**src/rtl/parity_tx_pkg.sv**
```systemverilog
// Shared types and frame constants for the parity serial transmitter.
package parity_tx_pkg;

  localparam int unsigned FRAME_BITS = 7;  // start + 4 data + parity + stop
  localparam int unsigned DATA_BITS  = 4;

  typedef enum logic [2:0] {
    IDLE   = 3'd0,
    START  = 3'd1,
    DATA   = 3'd2,
    PARITY = 3'd3,
    STOP   = 3'd4
  } tx_state_t;

endpackage

```
**src/rtl/parity_calc.sv**
```systemverilog
// Even-parity generator: output makes the total count of ones even.
module parity_calc
  import parity_tx_pkg::*;
(
  input  logic [DATA_BITS-1:0] data_i,
  output logic                 parity_o
);

  assign parity_o = ^data_i;

endmodule

```
**src/rtl/parity_frame_tx.sv**
```systemverilog
// Serial transmitter: start, 4 data bits LSB first, even parity, stop.
module parity_frame_tx
  import parity_tx_pkg::*;
#(
  parameter int unsigned CLKS_PER_BIT = 4
) (
  input  logic                 clk,
  input  logic                 rst,
  input  logic [DATA_BITS-1:0] in_data,
  input  logic                 in_valid,
  output logic                 in_ready,
  output logic                 tx_out,
  output logic                 busy,
  output logic                 frame_done
);

  localparam int unsigned CW = (CLKS_PER_BIT > 1) ? $clog2(CLKS_PER_BIT) : 1;
  localparam int unsigned BW = $clog2(DATA_BITS);
  localparam logic [CW-1:0] CNT_LAST = CW'(CLKS_PER_BIT - 1);
  localparam logic [BW-1:0] BIT_LAST = BW'(DATA_BITS - 1);

  tx_state_t              state_q, state_d;
  logic [CW-1:0]          clk_cnt_q, clk_cnt_d;
  logic [BW-1:0]          bit_cnt_q, bit_cnt_d;
  logic [DATA_BITS-1:0]   data_q, data_d;
  logic                   tx_q, tx_d;
  logic                   done_q, done_d;
  logic                   parity;
  logic                   wrap;

  // Parity is taken from the latched nibble, so it cannot follow in_data.
  parity_calc u_parity (
    .data_i   (data_q),
    .parity_o (parity)
  );

  assign wrap       = (clk_cnt_q == CNT_LAST);
  assign in_ready   = (state_q == IDLE);
  assign busy       = (state_q != IDLE);
  assign tx_out     = tx_q;
  assign frame_done = done_q;

  // Next-state, counters and latched data.
  always_comb begin
    state_d   = state_q;
    clk_cnt_d = clk_cnt_q;
    bit_cnt_d = bit_cnt_q;
    data_d    = data_q;
    if (state_q == IDLE) begin
      if (in_valid) begin
        state_d   = START;
        data_d    = in_data;
        clk_cnt_d = '0;
        bit_cnt_d = '0;
      end
    end else begin
      clk_cnt_d = wrap ? '0 : clk_cnt_q + CW'(1);
      case (state_q)
        START:  if (wrap) begin
                  state_d   = DATA;
                  bit_cnt_d = '0;
                end
        DATA:   if (wrap) begin
                  if (bit_cnt_q == BIT_LAST) state_d = PARITY;
                  else bit_cnt_d = bit_cnt_q + BW'(1);
                end
        PARITY: if (wrap) state_d = STOP;
        STOP:   if (wrap) state_d = IDLE;
        default: state_d = IDLE;
      endcase
    end
  end

  // Outputs are registered from the next state so the line changes on the
  // same edge as the state that owns it (start bit right after accept).
  always_comb begin
    tx_d = 1'b1;
    case (state_d)
      START:   tx_d = 1'b0;
      DATA:    tx_d = data_d[bit_cnt_d];
      PARITY:  tx_d = parity;
      default: tx_d = 1'b1;
    endcase
    done_d = (state_d == STOP) && (clk_cnt_d == CNT_LAST);
  end

  // State registers; reset wins over any accept on the same edge.
  always_ff @(posedge clk) begin
    if (rst) begin
      state_q   <= IDLE;
      clk_cnt_q <= '0;
      bit_cnt_q <= '0;
      data_q    <= '0;
      tx_q      <= 1'b1;
      done_q    <= 1'b0;
    end else begin
      state_q   <= state_d;
      clk_cnt_q <= clk_cnt_d;
      bit_cnt_q <= bit_cnt_d;
      data_q    <= data_d;
      tx_q      <= tx_d;
      done_q    <= done_d;
    end
  end

endmodule

```
**config.mk**
```make
export PLATFORM = asap7
export DESIGN_NAME = parity_frame_tx
export DESIGN_NICKNAME = d
export VERILOG_FILES = /design/src/rtl/parity_tx_pkg.sv /design/src/rtl/parity_calc.sv /design/src/rtl/parity_frame_tx.sv
export SDC_FILE = /design/constraint.sdc
export NUM_CORES = 1
export LEC_CHECK = 0
export ABC_AREA = 1
export BUFFER_PORTS_ARGS = -buffer_cell BUFx2_ASAP7_75t_R
export CAP_MARGIN = 20
export CORE_MARGIN = 1.2
export CORE_UTILIZATION = 61
export CORNER = BC
export CTS_BUF_LIST = BUFx8_ASAP7_75t_R BUFx16f_ASAP7_75t_R
export CTS_CLUSTER_DIAMETER = 5
export CTS_CLUSTER_SIZE = 28
export DETAILED_ROUTE_END_ITERATION = 8
export GPL_TIMING_DRIVEN = 0
export PLACE_DENSITY = 0.9
export SYNTH_ARGS = -nofsm -noshare
export SYNTH_HDL_FRONTEND = slang
export SYNTH_HIERARCHICAL = 1
export SYNTH_MINIMUM_KEEP_SIZE = 0
export SYNTH_SLANG_ARGS = --single-unit
export TNS_END_PERCENT = 1
```
**constraint.sdc**
```tcl
# times in ps, capacitances in fF
create_clock -name clk -period 385 [get_ports clk]
set_clock_uncertainty 15 [all_clocks]
set_input_delay 57.75 -clock clk [delete_from_list [all_inputs] [get_ports clk]]
set_output_delay 57.75 -clock clk [all_outputs]
set_load 2 [all_outputs]
```
== Yosys cells after proc, flatten, opt, wreduce, memory -nomap -nowiden ==
Cells that the tools add are included.
Storage, ports and cells
  register bits: 13
  bits of input ports: 7
  output and inout port bits: 4
  logic and storage cells: 46
Operators by class
  add/sub/neg operators: 2
  magnitude comparators: 1
  equality and inequality tests: 11
  muxes and demuxes: 22
  reductions and logical operators: 4
Operator list (count)
  $mux 3: 7
  $mux 2: 8
  $eq 3x2->1 const B: 4
  $pmux 3 s4: 1
  $mux 4: 2
  $eq 2x2->1 const B: 3
  $eq 3x1->1 const B: 2
  $eq 3x3->1 const B: 2
  $add 2x1->2 const B: 2
  $pmux 2 s2: 1
  $reduce_xor 4->1: 1
  $logic_not 3->1: 1
  $lt 2x3->1 const B: 1
  $pmux 1 s3: 1
  $reduce_bool 3->1: 1
  $bmux 1 s2: 1
  $logic_and 1x1->1: 1
  $mux 1: 1

== Logic depth before layout (Yosys ltp) ==
  depth in word-level cells: 8
  gate-level depth with buffers: 10
  mapped depth without buffers: 10

== Hierarchy ==
Netlist, hierarchy kept.
Modules (own cells, without submodules)
  parity_frame_tx: instances 1, cells each 98, area an instance 11.606 um^2, sequential area each 3.791 um^2
  parity_calc: instances 1, cells each 3, area an instance 0.496 um^2, sequential area each 0.000 um^2

== Worst setup path before layout ==
No wires, ideal clock.
  path kind: register -> register
  from: reg state_q[0]
  to: reg tx_q, in the netlist tx_out
  setup time: 15.2 ps
  data arrival time: 164.8 ps
  required time: 354.8 ps
  setup slack: 190.0 ps
  stages on the path, launching flop included: 10
  path buffers: 0
  period minus slack after synthesis: 195.0 ps
  path through: DFFHQNx1 > NAND2x2 > NOR3x2 > NOR2x1 > NAND2x2 > NAND2x1 > NAND2x1 > OAI21x1 > OAI21x1 > NAND2x2
On the way
  cells in the longest elaborated chain, start to end: 6
  elaborated cells between the ends (all ways): 22
  those cells by class: eq/ne: 7; mux: 14; reduce/logical: 1
RTL lines
  from (decl): RTL line parity_frame_tx.sv:22  | tx_state_t state_q, state_d;
  from (signal assigned): RTL line parity_frame_tx.sv:97  | state_q <= state_d;
  $eq 3x2->1 (tied with other cells): RTL line parity_frame_tx.sv:58  | case (state_q)
  $pmux 2 s2 / $mux 3 (equally long branches): RTL line parity_frame_tx.sv:58, parity_frame_tx.sv:63
  $mux 2 / $pmux 3 s4 (equally long branches): RTL line parity_frame_tx.sv:49, parity_frame_tx.sv:58
  $bmux 1 s2 / $mux 3 (equally long branches): RTL line parity_frame_tx.sv:80, parity_frame_tx.sv:49
  $mux 1 (not written as such) (tied with other cells): RTL line parity_frame_tx.sv:80  | DATA: tx_d = data_d[bit_cnt_d];
  $pmux 1 s3 *: RTL line parity_frame_tx.sv:78  | case (state_d)
  to (signal assigned): RTL line parity_frame_tx.sv:101  | tx_q <= tx_d;
  to (decl): RTL line parity_frame_tx.sv:26  | logic tx_q, tx_d;
Every way passes the cells marked *; elsewhere a longest branch is shown, timed or not. The select of a mux whose other input is x is not followed.
A chain may end at the register's enable or synchronous reset.

== Worst setup path in the final report ==
  from: reg state_q[1]
  to: out busy
On the way
  cells in the longest elaborated chain, start to end: 1
RTL lines
  $reduce_bool 3->1: RTL line parity_frame_tx.sv:39  | assign busy = (state_q != IDLE);
  to (decl): RTL line parity_frame_tx.sv:13  | output logic busy,
Every way passes these cells.

==> summary.md <==
| Metric | Value |
|---|---|
| Io pins | 11 |
| Area Growth Syn to Fin | 17.4% |
| Reg area | 3.79 µm² |
| Pleak | 8.75 nW |
| RR Endpoint | tx_out$_SDFF_PP1_ |
| Initial cell density of the core | 68.3% |
| Largest net degree at the start of global routing | 8 |
| Cts bufs inserted | 3 |
| Fin. Hold Viols | 0 |
| CTS sink cnt | 13 |
| Number of synthesized register bits | 13 |
| Library cells used by synthesis | 24 |
| Mapped cell area | 12.1 µm² |
| Cell area after layout | 14.2 µm² |
| Outcome | completed |
| Clk root buf | BUFx8 |
| Worst Hold Depth | 2 |
| Syn Area/Cell | 0.120 µm² |
| Fill cells | 86 |
| Vias | 787 |
| Final Core Density | 80.2% |
| Die width | 6.85 µm |
| Ant diodes | 0 |
| Max IR drop VDD | 2440 µV |
| Worst Tran Pin Value | 44.1 ps |
| Vias per cell | 5.47 |
| Leading cell type in the layout, fill and taps excluded | INVx1 |
| DRT iter0 DRCs | 4 |
| Nets@finish | 122 |
| WP data required | 312 ps |
| Routed Antenna Nets | 0 |
| Routability cong. | 0.500 |
| Number of global-route vias before repair | 805 |
| Final TNS setup | 0 ps |
| Total track usage | 5.26% |
| CTS tree | done |
| Core box area | 17.7 µm² |
| Post-synthesis sequential area ratio | 31.3% |
| Syn Nets | 108 |
| Dpl cell area | 13.6 µm² |
| DPL Wire Length | 147 µm |
| Final worst-path cycle share | 58.1% |
| Postcts setup bufs | 0 |
| Relative slew slack | 86.2% |
| Full die area | 47.0 µm² |
| Highest clock rate | 4.47 GHz |
| Multi-input logic area | 7.07 µm² |
| WL final | 183 µm |
| Arr. time, crit path | 151 ps |
| Post-CTS Hold Fix Bufs | 0 |
| Share of cells above drive strength 1 | 34.2% |
| Number of port buffers | 9 |
| 1st-pass router iterations | 2 |
| DRC Markers | 0 |
| Worst Setup End Kind | output port |
| Period minus WS final | 224 ps |
| GRT overflow | 0 |
| Cells after Synth | 101 |
| Final Max Tran Viols | 0 |
| Quantity of gates resized following cts | 0 |
| Crit-path max FO | 5 |
| Synthesis Warnings | 33 |
| Routed len/inst | 1.27 µm |
| Worst hold start | rst |
| Clk pin slew, worst setup/hold paths | 9 ps |
| Worst R2R Start | state_q[1]$_SDFF_PP0_ |
| Hold Path Sink | state_q[2]$_SDFF_PP0_ |
| Min-delay worst type | in2reg |
| Die Height | 6.85 µm |
| Insertion delay to the later sink of the worst-skew pair | 32 ps |
| Power, Total | 0.139 mW |
| RSZ-0062 raised after global routing | false |
| R2R setup slack | 184 ps |
| Setup Crit Path Kind | reg2out |
| First-pass GRT wire length | 327 µm |
| H-tree levels | 1 |
| Site row count | 15 |
| # setup viols final | 0 |
| Critical Path Start Type | register |
| Worst R2R Path Depth | 10 |
| Most frequent cells in the layout | INVx1 (20), DFFHQNx1 (13), NOR2x1 (12), BUFx2 (10), NAND2x1 (9) |
| Max Buffers Root-to-Sink | 2 |
| Max-cap violations | 0 |
| PwrDens | 9820 nW/µm² |
-- layout make-up --
type,count,area share [%]
Multi-Input combinational cell,63,49.8
Sequential cell,13,26.7
Inverter,24,8.21
Tap cell,30,6.16
Timing Repair Buffer,9,4.62
Clock buffer,3,3.70
Buffer,1,0.513
Clock inverter,1,0.308
-- how the worst max path moves through the flow --
| stage | startpoint | endpoint | slack [ps] |
|---|---|---|---|
| finish | state_q[1]$_SDFF_PP0_ | busy | 161 |
| CTS | state_q[1]$_SDFF_PP0_ | busy | 161 |
| detailed placement | in_valid | tx_out$_SDFF_PP1_ | 167 |
| floorplan | state_q[0]$_SDFF_PP0_ | tx_out$_SDFF_PP1_ | 190 |
| global placement | in_valid | tx_out$_SDFF_PP1_ | 168 |
| global route | state_q[1]$_SDFF_PP0_ | busy | 158 |
-- cell families after synthesis --
logic type | after synthesis | share of synthesized area, %
compound gates | 20 | 18.0
xor+xnor | 3 | 4.10
buf+inv | 25 | 10.2
flops | 13 | 31.3
simple gates | 40 | 36.4
-- metal layers --
metal  track usage, %  up-vias  wire, µm
M1                  -      331         -
M6                  0        0         0
M7                  0        -         0
M4               2.48        9        13
M3               11.7       39        96
M5               1.67        0         5
M2               9.45      408        68
-- cell usage after synthesis --
| library cell | n | area, µm² |
|---|---|---|
| AO21x1 | 4 | 0.350 |
| NOR2x2 | 3 | 0.437 |
| INVx2 | 4 | 0.233 |
| AND2x2 | 2 | 0.175 |
| NAND2x2 | 6 | 0.875 |
| AO21x2 | 1 | 0.102 |
| AND3x2 | 1 | 0.102 |
| NAND2x1 | 9 | 0.787 |
| XOR2x2 | 2 | 0.321 |
| OAI21x1 | 7 | 0.816 |
| OR4x1 | 1 | 0.102 |
| AOI21x1 | 4 | 0.467 |
| NAND3x1 | 2 | 0.321 |
| INVx1 | 19 | 0.831 |
| INVx5 | 1 | 0.102 |
| XOR2x1 | 1 | 0.175 |
| OR2x2 | 1 | 0.0875 |
| OA21x2 | 2 | 0.204 |
| NOR2x1 | 12 | 1.05 |
| NOR3x2 | 1 | 0.292 |
| DFFHQNx1 | 13 | 3.79 |
| AND3x1 | 2 | 0.175 |
| BUFx2 | 1 | 0.0729 |
| OA211x2 | 2 | 0.233 |
-- state kept, by name, summed over array words and instances (netlist names) --
| signal | flops |
|---|---|
| bit_cnt_q | 2 |
| clk_cnt_q | 2 |
| data_q | 4 |
| frame_done | 1 |
| state_q | 3 |
| tx_out | 1 |
-- where the power goes --
part,total [mW],switching (mW),leakage (nW),internal [mW]
Clock,0.0540,0.0182,0.473,0.0358
Combinational,0.0288,0.0162,6.18,0.0126
Sequential,0.0567,0.00219,2.10,0.0545
Total,0.139,0.0365,8.75,0.103
-- worst max-delay path, cell delays in order, from the launching register on --
cell and delay [ps]:
DFFHQNx1 51, NAND2x2 21, NOR2x2 17, INVx5 11
BUFx2 17
-- metrics by stage --
stage	setup slack (ps)	cells	hold slack [ps]
floorplan	190	101	33.6
global placement	168	140	35.8
detailed placement	167	140	36.4
CTS	161	144	29.8
global route	158	144	30.2
finish	161	144	30.1
Note: power is estimated with default switching activity, not from simulation.
